[src/rtl/alu_instr_sequencer_if.sv]
// Control/handshake bundle between alu_instr_sequencer and the bus datapath.
// master: the sequencer (reads start/mem_ready/ir, drives strobes).
// slave : the datapath or testbench side.
interface alu_instr_sequencer_if #(
    parameter int unsigned NUM_REGS = 16,
    parameter int unsigned OPCODE_W = 5,
    parameter int unsigned IR_W     = 32
);
    logic                start;
    logic                mem_ready;
    logic [IR_W-1:0]     ir;
    logic                busy;
    logic                done;
    logic                illegal;
    logic                pc_out;
    logic                mar_in;
    logic                pc_in;
    logic                read;
    logic                mdr_in;
    logic                mdr_out;
    logic                ir_in;
    logic                y_in;
    logic                zlow_in;
    logic                zlow_out;
    logic                zhigh_in;
    logic                zhigh_out;
    logic                hi_in;
    logic                lo_in;
    logic [NUM_REGS-1:0] reg_out;
    logic [NUM_REGS-1:0] reg_in;
    logic [OPCODE_W-1:0] alu_op;

    modport master (
        input  start, mem_ready, ir,
        output busy, done, illegal, pc_out, mar_in, pc_in, read, mdr_in, mdr_out,
               ir_in, y_in, zlow_in, zlow_out, zhigh_in, zhigh_out, hi_in, lo_in,
               reg_out, reg_in, alu_op
    );

    modport slave (
        output start, mem_ready, ir,
        input  busy, done, illegal, pc_out, mar_in, pc_in, read, mdr_in, mdr_out,
               ir_in, y_in, zlow_in, zlow_out, zhigh_in, zhigh_out, hi_in, lo_in,
               reg_out, reg_in, alu_op
    );
endinterface

[src/rtl/alu_instr_sequencer.sv]
// Hardwired fetch/decode/execute sequencer for the bus datapath.
// Runs one R-type ALU instruction per start pulse: T0-T3 fetch, T4-T6 execute,
// ILL on an undecodable instruction. All strobes are registered (Moore).
// Optional feature macro: SEQ_MULDIV_EN adds MUL/DIV with a T7 HI writeback.
module alu_instr_sequencer #(
    parameter int unsigned         NUM_REGS  = 16,
    parameter int unsigned         REG_SEL_W = 4,
    parameter int unsigned         OPCODE_W  = 5,
    parameter int unsigned         IR_W      = 32,
    parameter logic [OPCODE_W-1:0] INC_OP    = OPCODE_W'(5'b11111)
) (
    input logic                   clock,
    input logic                   clear,
    alu_instr_sequencer_if.master bus
);
    localparam int unsigned OP_LSB = IR_W - OPCODE_W;
    localparam int unsigned RA_LSB = OP_LSB - REG_SEL_W;
    localparam int unsigned RB_LSB = RA_LSB - REG_SEL_W;
    localparam int unsigned RC_LSB = RB_LSB - REG_SEL_W;

    localparam logic [OPCODE_W-1:0] OP_FIRST = OPCODE_W'(5'b00011);
    localparam logic [OPCODE_W-1:0] OP_LAST  = OPCODE_W'(5'b01011);
`ifdef SEQ_MULDIV_EN
    localparam logic [OPCODE_W-1:0] OP_MUL   = OPCODE_W'(5'b01111);
    localparam logic [OPCODE_W-1:0] OP_DIV   = OPCODE_W'(5'b10000);
`endif

    typedef enum logic [3:0] {
        S_IDLE, S_T0, S_T1, S_T2, S_T3, S_T4, S_T5, S_T6, S_ILL
`ifdef SEQ_MULDIV_EN
        , S_T7
`endif
    } state_t;

    typedef struct packed {
        logic                busy;
        logic                done;
        logic                illegal;
        logic                pc_out;
        logic                mar_in;
        logic                pc_in;
        logic                read;
        logic                mdr_in;
        logic                mdr_out;
        logic                ir_in;
        logic                y_in;
        logic                zlow_in;
        logic                zlow_out;
        logic                zhigh_in;
        logic                zhigh_out;
        logic                hi_in;
        logic                lo_in;
        logic [NUM_REGS-1:0] reg_out;
        logic [NUM_REGS-1:0] reg_in;
        logic [OPCODE_W-1:0] alu_op;
    } ctl_t;

    state_t               state_q, state_d;
    ctl_t                 ctl_q, ctl_d;
    logic [OPCODE_W-1:0]  op_q, op_n;
    logic [REG_SEL_W-1:0] ra_q, rb_q, rc_q, ra_n, rb_n, rc_n;
    logic                 legal_n;
`ifdef SEQ_MULDIV_EN
    logic                 muldiv_n;
`endif

    function automatic logic [NUM_REGS-1:0] onehot(input logic [REG_SEL_W-1:0] idx);
        return NUM_REGS'(1) << idx;
    endfunction

    // Low IR bits carry no fields; fold them so they read as intentionally unused.
    if (RC_LSB > 0) begin : g_ir_tail
        logic unused_ir_tail;
        assign unused_ir_tail = ^bus.ir[RC_LSB-1:0];
    end

    // Field view for the next cycle: live IR on the T3->T4 edge, latched copy after.
    always_comb begin
        op_n = op_q;
        ra_n = ra_q;
        rb_n = rb_q;
        rc_n = rc_q;
        if (state_q == S_T3) begin
            op_n = bus.ir[IR_W-1 -: OPCODE_W];
            ra_n = bus.ir[OP_LSB-1 -: REG_SEL_W];
            rb_n = bus.ir[RA_LSB-1 -: REG_SEL_W];
            rc_n = bus.ir[RB_LSB-1 -: REG_SEL_W];
        end
    end

    // Instruction decode on the field view.
    always_comb begin
        legal_n = (op_n >= OP_FIRST) && (op_n <= OP_LAST);
`ifdef SEQ_MULDIV_EN
        muldiv_n = (op_n == OP_MUL) || (op_n == OP_DIV);
        legal_n  = legal_n || muldiv_n;
`endif
        legal_n = legal_n && (32'(ra_n) < NUM_REGS) && (32'(rb_n) < NUM_REGS)
                          && (32'(rc_n) < NUM_REGS);
    end

    // Next state and the strobes that state will present.
    always_comb begin
        state_d = state_q;
        ctl_d   = '0;
        case (state_q)
            S_IDLE:  if (bus.start) state_d = S_T0;
            S_T0:    state_d = S_T1;
            S_T1:    state_d = S_T2;
            S_T2:    if (bus.mem_ready) state_d = S_T3;
            S_T3:    state_d = S_T4;
            S_T4:    state_d = legal_n ? S_T5 : S_ILL;
            S_T5:    state_d = S_T6;
`ifdef SEQ_MULDIV_EN
            S_T6:    state_d = muldiv_n ? S_T7 : S_IDLE;
            S_T7:    state_d = S_IDLE;
`else
            S_T6:    state_d = S_IDLE;
`endif
            S_ILL:   state_d = S_IDLE;
            default: state_d = S_IDLE;
        endcase

        ctl_d.busy = (state_d != S_IDLE);
        case (state_d)
            S_T0: begin
                ctl_d.pc_out  = 1'b1;
                ctl_d.mar_in  = 1'b1;
                ctl_d.zlow_in = 1'b1;
                ctl_d.alu_op  = INC_OP;
            end
            S_T1: begin
                ctl_d.zlow_out = 1'b1;
                ctl_d.pc_in    = 1'b1;
            end
            S_T2: begin
                ctl_d.read   = 1'b1;
                ctl_d.mdr_in = 1'b1;
            end
            S_T3: begin
                ctl_d.mdr_out = 1'b1;
                ctl_d.ir_in   = 1'b1;
            end
            S_T4: begin
                ctl_d.y_in    = 1'b1;
                ctl_d.reg_out = legal_n ? onehot(rb_n) : '0;
            end
            S_T5: begin
                ctl_d.reg_out = onehot(rc_n);
                ctl_d.zlow_in = 1'b1;
                ctl_d.alu_op  = op_n;
`ifdef SEQ_MULDIV_EN
                ctl_d.zhigh_in = muldiv_n;
`endif
            end
            S_T6: begin
                ctl_d.zlow_out = 1'b1;
`ifdef SEQ_MULDIV_EN
                if (muldiv_n) begin
                    ctl_d.lo_in = 1'b1;
                end else begin
                    ctl_d.reg_in = onehot(ra_n);
                    ctl_d.done   = 1'b1;
                end
`else
                ctl_d.reg_in = onehot(ra_n);
                ctl_d.done   = 1'b1;
`endif
            end
`ifdef SEQ_MULDIV_EN
            S_T7: begin
                ctl_d.zhigh_out = 1'b1;
                ctl_d.hi_in     = 1'b1;
                ctl_d.done      = 1'b1;
            end
`endif
            S_ILL:   ctl_d.illegal = 1'b1;
            default: ;
        endcase
    end

    // State and registered strobes.
    always_ff @(posedge clock or posedge clear) begin
        if (clear) begin
            state_q <= S_IDLE;
            ctl_q   <= '0;
        end else begin
            state_q <= state_d;
            ctl_q   <= ctl_d;
        end
    end

    // Instruction fields held from the T3->T4 edge onward.
    always_ff @(posedge clock or posedge clear) begin
        if (clear) begin
            op_q <= '0;
            ra_q <= '0;
            rb_q <= '0;
            rc_q <= '0;
        end else if (state_q == S_T3) begin
            op_q <= op_n;
            ra_q <= ra_n;
            rb_q <= rb_n;
            rc_q <= rc_n;
        end
    end

    assign bus.busy      = ctl_q.busy;
    assign bus.done      = ctl_q.done;
    assign bus.illegal   = ctl_q.illegal;
    assign bus.pc_out    = ctl_q.pc_out;
    assign bus.mar_in    = ctl_q.mar_in;
    assign bus.pc_in     = ctl_q.pc_in;
    assign bus.read      = ctl_q.read;
    assign bus.mdr_in    = ctl_q.mdr_in;
    assign bus.mdr_out   = ctl_q.mdr_out;
    assign bus.ir_in     = ctl_q.ir_in;
    assign bus.y_in      = ctl_q.y_in;
    assign bus.zlow_in   = ctl_q.zlow_in;
    assign bus.zlow_out  = ctl_q.zlow_out;
    assign bus.zhigh_in  = ctl_q.zhigh_in;
    assign bus.zhigh_out = ctl_q.zhigh_out;
    assign bus.hi_in     = ctl_q.hi_in;
    assign bus.lo_in     = ctl_q.lo_in;
    assign bus.reg_out   = ctl_q.reg_out;
    assign bus.reg_in    = ctl_q.reg_in;
    assign bus.alu_op    = ctl_q.alu_op;
endmodule
[src/flat_wrapper.sv]
// flat-port wrapper written by rule: the top's interface ports become plain ports
module alu_instr_sequencer_flat 
#(
    parameter int unsigned         NUM_REGS  = 16,
    parameter int unsigned         REG_SEL_W = 4,
    parameter int unsigned         OPCODE_W  = 5,
    parameter int unsigned         IR_W      = 32,
    parameter logic [OPCODE_W-1:0] INC_OP    = OPCODE_W'(5'b11111)
)
  (clock, clear, bus_start, bus_mem_ready, bus_ir, bus_busy, bus_done, bus_illegal, bus_pc_out, bus_mar_in, bus_pc_in, bus_read, bus_mdr_in, bus_mdr_out, bus_ir_in, bus_y_in, bus_zlow_in, bus_zlow_out, bus_zhigh_in, bus_zhigh_out, bus_hi_in, bus_lo_in, bus_reg_out, bus_reg_in, bus_alu_op);
  alu_instr_sequencer_if #(.NUM_REGS(NUM_REGS), .OPCODE_W(OPCODE_W), .IR_W(IR_W)) bus_i ();
  input logic clock;
  input logic clear;
  input wire logic [$bits(bus_i.start)-1:0] bus_start;
  input wire logic [$bits(bus_i.mem_ready)-1:0] bus_mem_ready;
  input wire logic [$bits(bus_i.ir)-1:0] bus_ir;
  output wire logic [$bits(bus_i.busy)-1:0] bus_busy;
  output wire logic [$bits(bus_i.done)-1:0] bus_done;
  output wire logic [$bits(bus_i.illegal)-1:0] bus_illegal;
  output wire logic [$bits(bus_i.pc_out)-1:0] bus_pc_out;
  output wire logic [$bits(bus_i.mar_in)-1:0] bus_mar_in;
  output wire logic [$bits(bus_i.pc_in)-1:0] bus_pc_in;
  output wire logic [$bits(bus_i.read)-1:0] bus_read;
  output wire logic [$bits(bus_i.mdr_in)-1:0] bus_mdr_in;
  output wire logic [$bits(bus_i.mdr_out)-1:0] bus_mdr_out;
  output wire logic [$bits(bus_i.ir_in)-1:0] bus_ir_in;
  output wire logic [$bits(bus_i.y_in)-1:0] bus_y_in;
  output wire logic [$bits(bus_i.zlow_in)-1:0] bus_zlow_in;
  output wire logic [$bits(bus_i.zlow_out)-1:0] bus_zlow_out;
  output wire logic [$bits(bus_i.zhigh_in)-1:0] bus_zhigh_in;
  output wire logic [$bits(bus_i.zhigh_out)-1:0] bus_zhigh_out;
  output wire logic [$bits(bus_i.hi_in)-1:0] bus_hi_in;
  output wire logic [$bits(bus_i.lo_in)-1:0] bus_lo_in;
  output wire logic [$bits(bus_i.reg_out)-1:0] bus_reg_out;
  output wire logic [$bits(bus_i.reg_in)-1:0] bus_reg_in;
  output wire logic [$bits(bus_i.alu_op)-1:0] bus_alu_op;
  assign bus_i.start = bus_start;
  assign bus_i.mem_ready = bus_mem_ready;
  assign bus_i.ir = bus_ir;
  assign bus_busy = bus_i.busy;
  assign bus_done = bus_i.done;
  assign bus_illegal = bus_i.illegal;
  assign bus_pc_out = bus_i.pc_out;
  assign bus_mar_in = bus_i.mar_in;
  assign bus_pc_in = bus_i.pc_in;
  assign bus_read = bus_i.read;
  assign bus_mdr_in = bus_i.mdr_in;
  assign bus_mdr_out = bus_i.mdr_out;
  assign bus_ir_in = bus_i.ir_in;
  assign bus_y_in = bus_i.y_in;
  assign bus_zlow_in = bus_i.zlow_in;
  assign bus_zlow_out = bus_i.zlow_out;
  assign bus_zhigh_in = bus_i.zhigh_in;
  assign bus_zhigh_out = bus_i.zhigh_out;
  assign bus_hi_in = bus_i.hi_in;
  assign bus_lo_in = bus_i.lo_in;
  assign bus_reg_out = bus_i.reg_out;
  assign bus_reg_in = bus_i.reg_in;
  assign bus_alu_op = bus_i.alu_op;
  alu_instr_sequencer #(.NUM_REGS(NUM_REGS), .REG_SEL_W(REG_SEL_W), .OPCODE_W(OPCODE_W), .IR_W(IR_W), .INC_OP(INC_OP)) u_core (.clock(clock), .clear(clear), .bus(bus_i));
endmodule
[config.mk]
export PLATFORM = ihp-sg13g2
export DESIGN_NAME = alu_instr_sequencer_flat
export DESIGN_NICKNAME = d
export VERILOG_FILES = /design/src/rtl/alu_instr_sequencer_if.sv /design/src/rtl/alu_instr_sequencer.sv /design/src/flat_wrapper.sv
export SDC_FILE = /design/constraint.sdc
export NUM_CORES = 1
export LEC_CHECK = 0
export ABC_AREA = 0
export BUFFER_PORTS_ARGS = -buffer_cell sg13g2_buf_2
export CAP_MARGIN = 20
export CORE_MARGIN = 18
export CORE_UTILIZATION = 25
export CTS_CLUSTER_DIAMETER = 150
export DETAILED_ROUTE_END_ITERATION = 7
export SLEW_MARGIN = 20
export SYNTH_ARGS = -nofsm -noshare
export SYNTH_HDL_FRONTEND = slang
export SYNTH_SLANG_ARGS = --single-unit
[constraint.sdc]
create_clock -name clock -period 1.45 [get_ports clock]
set_input_delay 0.2175 -clock clock [delete_from_list [all_inputs] [get_ports clock]]
set_output_delay 0.2175 -clock clock [all_outputs]
set_load 0.01 [all_outputs]
# == Yosys cells after proc, flatten, opt, wreduce, memory -nomap -nowiden ==
# Cells that the tools add are included.
# word_totals
regBits,71
input_bits,36
# op_classes
magnitude_cmp,2
eq_ne,14
shifts,3
n_mux,21
reduce_logical,5
# op_table
op,count
"<< shifter 1 x 4 -> 16 bit, first input constant",3
two-way mux 16 bit,2
one-hot mux 16 bit (2 select lines),1
"== test 4 x 3 -> 1 bit, second input constant",7
one-hot mux 4 bit (7 select lines),1
two-way mux 4 bit,6
"== test 4 x 2 -> 1 bit, second input constant",4
one-hot mux 5 bit (2 select lines),1
"== test 4 x 1 -> 1 bit, second input constant",2
two-way mux 1 bit,6
two-way mux 2 bit,3
"greater-or-equal comparator 5 x 2 -> 1 bit, second input constant",1
"less-or-equal comparator 5 x 4 -> 1 bit, second input constant",1
two-way mux 5 bit,1
"== test 4 bit, second input constant",1
logical NOT 4 bit,1
nonzero test 4 bit,1
OR reduction 2 bit,2
logical AND 1 bit,1

# == Longest topological paths before layout ==
# Gate-level depths: netlist of run 1.
# logic_depth
depth_word,9
depth_mapped,7

# == Worst setup path after synthesis of run 1 ==
# OpenSTA, ideal clock, no wires.
# synth_path
kind,reg-to-reg
from,register u_core.state_q[2]
to,"register u_core.ctl_q, in the netlist u_core.bus.reg_out[8]"
setup_ps,134
arrival_ps,802
required_ps,1316
path_slack_ps,514
stages_incl_launch_ff,8
n_path_buf,2
period_less_slack_ps,936
cell_sequence,dfrbpq_1 -> nor2b_2 -> nand2_2 -> buf_8 -> inv_4 -> buf_2 -> nand4_1 -> o21ai_1
# synth_lines
element,line_no,text
from (decl),alu_instr_sequencer.sv:58,"state_t state_q, state_d;"
from (signal assigned),alu_instr_sequencer.sv:188,state_q <= state_d;
to (signal assigned),alu_instr_sequencer.sv:189,ctl_q <= ctl_d;
to (decl),alu_instr_sequencer.sv:59,"ctl_t ctl_q, ctl_d;"

==> results.py, run 1 <==
metrics = {
    "routing": {
        "first_pass_iters": 4,
        "dr_total_vias": 1918,
        "drtAntennaViolNets": 0,
        "drtIter0Drc": 144,
        "drt_wl_total_mm": 9.416,
        "drc": 0,
        "via_per_inst": 5.975,
        "wl_per_cell_um": 29.33,
    },
    "min_path": {
        "hp-class": "in -> reg",
        "hold-path-endpoint": "u_core.rc_q[2]",
        "hp-start": "bus_ir[17]",
        "hold_depth": 3,
    },
    "global_route": {
        "grt_pass1_wl_mm": 14.52,
        "track_usage_pct": 4.409,
        "antenna_found_initial": 0,
        "overflow": 0,
        "grt_pass1_vias": 2061,
        "grt_max_degree": 17,
    },
    "sta": {
        "drv_slew": 0,
        "fmax_mhz": 860.4,
        "setup_viol_count_final": 0,
        "drv_fanout": 1,
        "fin_tns_setup_ns": 0,
        "finalHoldViolCount": 0,
        "tightest_slew_ns": 0.3120,
        "period_share_pct": 80.16,
        "min_period_ns": 1.162,
        "finClkSkew_ns": 0.005852,
        "maxSlewHeadroom_pct": 87.56,
        "rsz0062_at_grt": "no",
    },
    "setup_path": {
        "path_delay_family": "simple AND/OR/NAND/NOR gates",
        "worstReg2RegStart": "u_core.state_q[2]",
        "crit_slowest_cell": "mux2_2",
        "r2r_cells": 5,
        "critical_path_class": "reg -> reg",
        "crit_path_max_fanout": 7,
        "r2r-end": "u_core.bus.reg_in[14]",
        "cpPeakStageDelay_ns": 0.22,
        "worstPathRequired_ns": 1.66,
        "r2r_slack_ns": 0.29,
        "path_cells": "nor2b_2 -> nand2_2 -> buf_1 -> mux2_2 -> nor2_2",
        "start_kind": "flip-flop",
        "crit_buf_inv": 1,
        "critical_path_arrival_ns": 1.37,
        "worstSetupEndpointType": "flip-flop",
    },
    "clock_tree": {
        "cts_tree": "built",
        "hold_buffers": 0,
        "h-tree-depth": 4,
        "clkTransAtPathRegs_ns": 0.03,
        "post-cts-setup-buffers": 0,
        "clock-sinks": 62,
        "clock_tree.root_cell": "buf_4",
        "cts-resized-gates": 0,
        "cts_buffers": 17,
        "cts_buffer_depth": 2,
        "insertion_delay_ns": 0.33,
    },
    "pwr": {
        "internal_power_mw": 4.103,
        "swShare_pct": 21.71,
        "ir_drop_mv": 6.571,
        "pwr-share-seq_pct": 56.6,
        "p_clk_share_pct": 25.0,
        "p_leak_nw": 837.7,
        "combPwrFrac_pct": 18.4,
        "powerDensity_nw_per_um2": 903.6,
        "switchingPower_mw": 1.138,
    },
    "floorplan": {
        "nWellTaps": 0,
        "initial_core_util_pct": 25.42,
        "io_pins": 90,
        "core_area_um2": 18750,
        "die_y_um": 174.1,
        "core.rowCount": 36,
        "die_area_um2": 30290,
        "die_x_um": 174.1,
    },
    "placed_design": {
        "hpwl_mm": 7.473,
        "gp_congestion": 0.5039,
        "io_buffer_count": 70,
    },
    "outcome": {
        "violations": "max-fanout violations",
        "status": "finished with violations",
    },
    "finish": {
        "syn2layout_area_growth_pct": 21.74,
        "multi_input_area_um2": 1511,
        "seqCellArea_um2": 3037,
        "final_common_cell": "buf_2",
        "post-route-util_pct": 30.94,
        "drive_above_1_share_pct": 33.02,
        "final_cell_mix": "buf_2 (75), dfrbpq_1 (62), nand4_1 (20)",
        "num_antenna_cells": 0,
        "fillers": 1251,
        "final_nets": 357,
    },
    "synthesis": {
        "syn_inst": 226,
        "syn_avg_cell_area_um2": 21.08,
        "yosysSeqAreaShare_pct": 63.75,
        "ys_warn_count": 1,
        "synth.distinct_cells": 30,
        "netlist_area_um2": 4765,
        "ys_ff_latch": 62,
        "synth_ff_type": "dfrbpq_1",
    },
    "job": {
        "maxCapViolations": 0,
    },
}
## state kept, by name (all words and copies together) (netlist names)
register,flops
u_core.bus.reg_in,16
u_core.bus.reg_out,16
u_core.bus.alu_op,5
u_core.op_q,5
u_core.ra_q,4
u_core.rc_q,4
u_core.state_q,3
u_core.bus.busy,1
u_core.bus.done,1
u_core.bus.illegal,1
u_core.bus.ir_in,1
u_core.bus.mdr_in,1
u_core.bus.pc_in,1
u_core.bus.y_in,1
u_core.bus.zlow_in,1
u_core.bus.zlow_out,1
## cells in the mapped netlist (2+ instances only)
master	n	area share [%]
dfrbpq_1	62	64
a21oi_1	5	0.95
mux2_1	16	6.1
o21ai_1	18	3.4
buf_1	10	1.5
nor2b_2	2	0.53
a21oi_2	2	0.61
a21o_1	6	1.6
or2_1	3	0.57
nor2b_1	9	1.7
and2_1	4	0.76
nand4_1	20	4.6
nand3b_1	4	1.1
nor2_1	17	2.6
nor2_2	5	1.1
nand3_1	3	0.57
and3_1	2	0.53
nand2b_1	12	2.3
nand2_1	10	1.5
inv_1	6	0.69
## through the flow
step | cell area (um^2) | setup WS [ns] | cells | hold WS, ns | total power [mW]
2_1_floorplan | 4788 | 0.4888 | 229 | 0.2980 | 3.667
3_3_place_gp | 5398 | 0.3139 | 302 | 0.3150 | 3.945
3_5_place_dp | 5398 | 0.2784 | 302 | 0.3192 | 3.974
4_1_cts | 5801 | 0.2757 | 321 | 0.03732 | 5.300
5_1_grt | 5801 | 0.1746 | 321 | 0.03898 | 5.506
6_report | 5801 | 0.2877 | 321 | 0.04948 | 5.241
## power groups by stage
stage | Combinational (mW) | Clock, mW | Sequential [mW]
2_1_floorplan | 0.684 | 0 | 2.98
3_3_place_gp | 0.963 | 0 | 2.98
3_5_place_dp | 0.984 | 0 | 2.99
4_1_cts | 0.987 | 1.34 | 2.97
5_1_grt | 1.08 | 1.42 | 3.00
6_report | 0.966 | 1.31 | 2.97
## routing by layer
metal | wire, um | part of all wire [%] | global-route usage [%] | vias to the layer above
Metal5 | 0 | 0 | 0 | -
Metal4 | 127 | 1.3 | 0.01488 | 0
Metal3 | 4062 | 43 | 6.563 | 38
Metal2 | 5227 | 56 | 11.68 | 869
Metal1 | - | - | - | 1011
## cell families after synthesis
family / share of synthesized area (%)
AND/OR/NAND/NOR: 18.32
flip-flops: 63.75
AO/OA/AOI/OAI: 6.893
buffers and inverters: 4.379
multiplexers: 6.512
other: 0.1523
## final cells by class
type / count / share of cell area (%)
Clock inverter: 2 / 0.1877
Timing Repair Buffer: 87 / 13.36
Sequential cell: 62 / 52.36
Inverter: 7 / 0.7820
Clock buffer: 17 / 6.756
Multi-Input combinational cell: 142 / 26.06
Tie cell: 4 / 0.5005
## tightest hold or removal path: cells and delay by family
kind / cells / cell delay, ns
buffers and inverters: 1 / 0.06
AND/OR/NAND/NOR: 1 / 0.03
AO/OA/AOI/OAI: 1 / 0.04
## worst max path at each step
stage	cells past startpoint	end	start	slack (ns)
floorplan	1	u_core.bus.alu_op[0]	clear	0.49
global placement	4	u_core.bus.reg_out[6]	u_core.bus.illegal	0.31
detailed placement	5	u_core.bus.reg_in[3]	u_core.state_q[2]	0.28
CTS	5	u_core.bus.reg_in[3]	u_core.state_q[2]	0.28
global route	5	u_core.bus.reg_in[3]	u_core.state_q[2]	0.17
finish	5	u_core.bus.reg_in[14]	u_core.state_q[2]	0.29
Note: power is estimated with default switching activity, not from simulation.
==> run 2, diff against run 1 <==
==> constraint.sdc (replaced) <==
create_clock -name clock -period 1.1 [get_ports clock]
set_input_delay 0.165 -clock clock [delete_from_list [all_inputs] [get_ports clock]]
set_output_delay 0.165 -clock clock [all_outputs]
set_load 0.01 [all_outputs]
==> results.py, run 2 (same netlist as run 1, synthesis figures left out) <==
metrics = {
    "min_path": {
        "hp-class": "in -> reg",
    },
    "finish": {
        "final_common_cell": "buf_2",
        "drive_above_1_share_pct": 35.21,
        "syn2layout_area_growth_pct": 27.08,
        "num_antenna_cells": 0,
        "final_nets": 374,
        "final_cell_mix": "buf_2 (77), dfrbpq_1 (62), nand4_1 (20)",
        "finalNonFillerCells": 338,
    },
    "routing": {
        "drt_wl_total_mm": 9.680,
        "first_pass_iters": 4,
        "dr_total_vias": 1969,
        "drtAntennaViolNets": 0,
        "drc": 0,
        "wl_metal4_um": 181,
        "wl_per_cell_um": 28.64,
        "drtIter0Drc": 111,
        "via_per_inst": 5.825,
        "wl_metal2_mm": 5.400,
        "dr_wl_metal3_mm": 4.098,
    },
    "clock_tree": {
        "clock_tree.root_cell": "buf_4",
        "cts_buffer_depth": 2,
        "clkTransAtPathRegs_ns": 0.03,
        "cts_tree": "built",
        "h-tree-depth": 4,
        "insertion_delay_ns": 0.32,
        "cts_buffers": 17,
        "clock-sinks": 62,
    },
    "sta": {
        "setup_viol_count_final": 0,
        "fmax_mhz": 990.8,
        "maxSlewHeadroom_pct": 92.04,
        "min_period_ns": 1.009,
        "period_share_pct": 91.75,
        "finalHoldViolCount": 0,
        "drv_slew": 0,
        "fin_tns_setup_ns": 0,
        "finClkSkew_ns": 0.005738,
        "drv_fanout": 1,
        "tightest_slew_ns": 0.1997,
    },
    "floorplan": {
        "die_y_um": 174.1,
        "die_area_um2": 30290,
        "core.rowCount": 36,
        "die_x_um": 174.1,
        "io_pins": 90,
        "core_area_um2": 18750,
        "initial_core_util_pct": 25.42,
        "nWellTaps": 0,
    },
    "pwr": {
        "p_leak_nw": 822.3,
        "powerDensity_nw_per_um2": 1155,
        "ir_drop_mv": 7.395,
    },
    "setup_path": {
        "cpPeakStageDelay_ns": 0.22,
        "worstPathRequired_ns": 1.29,
        "crit_buf_inv": 1,
        "critical_path_arrival_ns": 1.20,
        "crit_path_max_fanout": 8,
        "path_cells": "nor2b_2 -> nand2_2 -> buf_4 -> mux2_2 -> o21ai_1",
        "crit_slowest_cell": "dfrbpq_1",
        "worstSetupEndpointType": "flip-flop",
        "start_kind": "flip-flop",
        "critical_path_class": "reg -> reg",
        "path_delay_family": "simple AND/OR/NAND/NOR gates",
    },
    "placed_design": {
        "dp_cells": 313,
        "hpwl_mm": 7.586,
        "io_buffer_count": 70,
        "gp_congestion": 0.5012,
    },
    "global_route": {
        "overflow": 0,
        "grt_max_degree": 17,
        "track_usage_pct": 4.458,
        "antenna_found_initial": 0,
        "grt_pass1_wl_mm": 14.58,
        "grt_pass1_vias": 2094,
    },
    "outcome": {
        "status": "finished with violations",
        "violations": "max-fanout violations",
    },
    "job": {
        "maxCapViolations": 0,
    },
}
## run 2: changes by cell type in the layout (fill, tap and decap cells not counted), sizes merged
cell	change
dlygate4sd3	+4
buf	+13
## run 2: final timing paths
path | from | end | slack (ns) | cells past startpoint
max | u_core.state_q[2] | u_core.bus.reg_out[11] | 0.09 | 5
min | bus_ir[25] | u_core.ra_q[2] | 0.04 | 2
min reg2reg | u_core.op_q[4] | u_core.op_q[4] | 0.32 | 1
max reg2reg | u_core.state_q[2] | u_core.bus.reg_out[11] | 0.09 | 5
min in group asynchronous | clear | u_core.bus.reg_out[12] | 0.11 | 2
max in group asynchronous | clear | u_core.bus.illegal | 0.73 | 4
## run 2: through the flow
step / hold WS, ns / power (mW) / util, % / setup WS (ns) / cell area [um^2]
2_1_floorplan: 0.2606 / 4.834 / - / 0.1637 / 4788
3_3_place_gp: 0.3140 / 5.239 / 29.56 / 0.1075 / 5541
5_1_grt: 0.002357 / 7.352 / 32.30 / -0.008731 / 6055
4_1_cts: 0.005993 / 7.062 / 31.88 / 0.06950 / 5977
6_report: 0.03711 / 6.995 / 32.30 / 0.09072 / 6055
3_5_place_dp: 0.3117 / 5.288 / 29.56 / 0.07536 / 5541
## run 2: cell type report
class	count	area, um^2
Fill cell	1255	12690
Sequential cell	62	3037
Multi-Input combinational cell	142	1519
Timing Repair Buffer	104	1022
Clock buffer	17	391.9
Inverter	7	45.36
Tie cell	4	29.03
Clock inverter	2	10.89
## run 2: repair_timing
action	CTS	global route
resized for setup	0	7
setup endpoints to repair	0	13
setup buffers	0	2
hold endpoints to repair	2	2
hold buffers	2	2
## run 2: power by group
| part | switching (mW) | internal (mW) |
|---|---|---|
| registers | 0.202 | 3.71 |
| clock network | 0.627 | 1.10 |
| logic | 0.696 | 0.658 |
| total | 1.53 | 5.47 |
## run 2: per-layer routing
metal / share of wire, % / GRT usage (%)
Metal3: 42 / 6.767
Metal2: 56 / 11.65
Metal4: 1.9 / 0
Metal5: 0 / 0
==> run 3, diff against run 2 <==
--- a/config.mk
+++ b/config.mk
@@ -12,6 +12,8 @@
 export CORE_UTILIZATION = 25
 export CTS_CLUSTER_DIAMETER = 150
 export DETAILED_ROUTE_END_ITERATION = 7
+export REMOVE_ABC_BUFFERS = 1
+export SKIP_LAST_GASP = 1
 export SLEW_MARGIN = 20
 export SYNTH_ARGS = -nofsm -noshare
 export SYNTH_HDL_FRONTEND = slang
==> results.py, run 3 (same netlist as run 1, synthesis figures left out) <==
metrics = {
    "setup_path": {
        "start_kind": "flip-flop",
        "cpPeakStageDelay_ns": 0.22,
        "crit_buf_inv": 1,
        "critical_path_arrival_ns": 1.20,
        "path_delay_family": "simple AND/OR/NAND/NOR gates",
        "path_cells": "nand2b_1 -> nor2_2 -> nand4_1 -> buf_1 -> o21ai_1",
        "crit_path_max_fanout": 5,
        "worstPathRequired_ns": 1.29,
        "worstSetupEndpointType": "flip-flop",
        "crit_slowest_cell": "dfrbpq_1",
        "critical_path_class": "reg -> reg",
    },
    "sta": {
        "rsz0062_at_grt": "no",
        "period_share_pct": 91.60,
        "finClkSkew_ns": 0.005204,
        "finalHoldViolCount": 0,
        "setup_slack_ns": 0.09236,
        "maxSlewHeadroom_pct": 91.56,
        "fmax_mhz": 992.4,
        "min_period_ns": 1.008,
        "tightest_slew_ns": 0.2116,
        "drv_slew": 0,
        "drv_fanout": 1,
        "setup_viol_count_final": 0,
        "fin_tns_setup_ns": 0,
    },
    "global_route": {
        "overflow": 0,
        "track_usage_pct": 4.303,
        "grt_pass1_vias": 2021,
        "antenna_found_initial": 0,
        "grt_max_degree": 17,
        "grt_pass1_wl_mm": 14.12,
    },
    "placed_design": {
        "dp_cells": 318,
        "place_worst_setup_slack_ns": 0.06141,
        "gp_congestion": 0.5071,
        "io_buffer_count": 70,
        "placed_cell_area_um2": 5534,
        "hpwl_mm": 7.228,
    },
    "clock_tree": {
        "cts_tree": "built",
        "clock_tree.root_cell": "buf_4",
        "clkTransAtPathRegs_ns": 0.03,
        "cts_buffers": 17,
        "cts_buffer_depth": 2,
        "insertion_delay_ns": 0.33,
        "clock-sinks": 62,
        "h-tree-depth": 4,
    },
    "outcome": {
        "status": "finished with violations",
        "violations": "max-fanout violations",
    },
    "finish": {
        "syn2layout_area_growth_pct": 25.97,
        "drive_above_1_share_pct": 32.55,
        "final_cell_mix": "buf_2 (78), dfrbpq_1 (61), buf_1 (23)",
        "final_area_um2": 6002,
        "final_nets": 377,
        "final_common_cell": "buf_2",
        "finalNonFillerCells": 341,
        "num_antenna_cells": 0,
    },
    "pwr": {
        "p_leak_nw": 834.2,
        "powerDensity_nw_per_um2": 1158,
        "finalPower_mw": 6.953,
        "ir_drop_mv": 8.450,
    },
    "floorplan": {
        "core.rowCount": 36,
        "die_y_um": 174.1,
        "initial_core_util_pct": 25.42,
        "die_area_um2": 30290,
        "nWellTaps": 0,
        "io_pins": 90,
        "core_area_um2": 18750,
        "die_x_um": 174.1,
    },
    "routing": {
        "via_per_inst": 5.718,
        "drt_wl_total_mm": 9.394,
        "drtIter0Drc": 80,
        "first_pass_iters": 4,
        "wl_per_cell_um": 27.55,
        "drtAntennaViolNets": 0,
        "dr_total_vias": 1950,
        "drc": 0,
    },
    "job": {
        "maxCapViolations": 0,
    },
    "min_path": {
        "hp-class": "in -> reg",
    },
}
## run 3: report_power, final
part	internal, mW	switching [mW]
Combinational	0.649	0.673
Sequential	3.71	0.206
Clock	1.10	0.611
## run 3: path summary, 6_finish.rpt
| path | from | endpoint | slack (ns) | depth (start not counted) |
|---|---|---|---|---|
| worst min register to register | u_core.op_q[4] | u_core.op_q[4] | 0.32 | 1 |
| worst max-delay path | u_core.state_q[1] | u_core.bus.reg_out[12] | 0.09 | 5 |
| min in group asynchronous | clear | u_core.bus.reg_out[5] | 0.20 | 2 |
| worst min-delay path | bus_ir[26] | u_core.ra_q[3] | 0.03 | 2 |
| worst max register to register | u_core.state_q[1] | u_core.bus.reg_out[12] | 0.09 | 5 |
| max in group asynchronous | clear | u_core.bus.busy | 0.61 | 4 |
## run 3: worst register-to-register path, stage delays in order, from the launching register on
cell      delay, ns
dfrbpq_1       0.22
nand2b_1       0.13
nor2_2         0.13
nand4_1        0.13
buf_1          0.13
o21ai_1        0.13
## run 3: final cells by class
type / count / area (um^2)
clock buffer: 17 / 391.9
multi-input combinational: 142 / 1511
clock inverter: 2 / 10.89
timing repair buffer: 107 / 976.1
fill: 1217 / 12740
sequential: 62 / 3039
tie: 4 / 29.03
inverter: 7 / 43.55
## run 3: metal layers
metal   up-vias  part of all wire, %  wire (um)  GRT usage, %
Metal3       47                   44       4092         6.744
Metal5        -                0.032          3             0
Metal4        2                  2.4        226             0
Metal1     1051                    -          -             -
Metal2      850                   54       5071         10.97
## run 3: through the flow
stage                     utilization (%)  hold WS, ns
after detailed placement            29.52       0.3118
after global placement              29.52       0.3093
after global routing                32.02      0.01075
after CTS                           31.93      0.01698
after floorplan                         -       0.2606
final                               32.02      0.03456
## run 3: what timing repair did
action,in CTS,in global routing
resized for setup,0,1
endpoints found under the hold margin,3,0
setup buffers,0,1
setup endpoints to repair,0,13
hold buffers,3,0
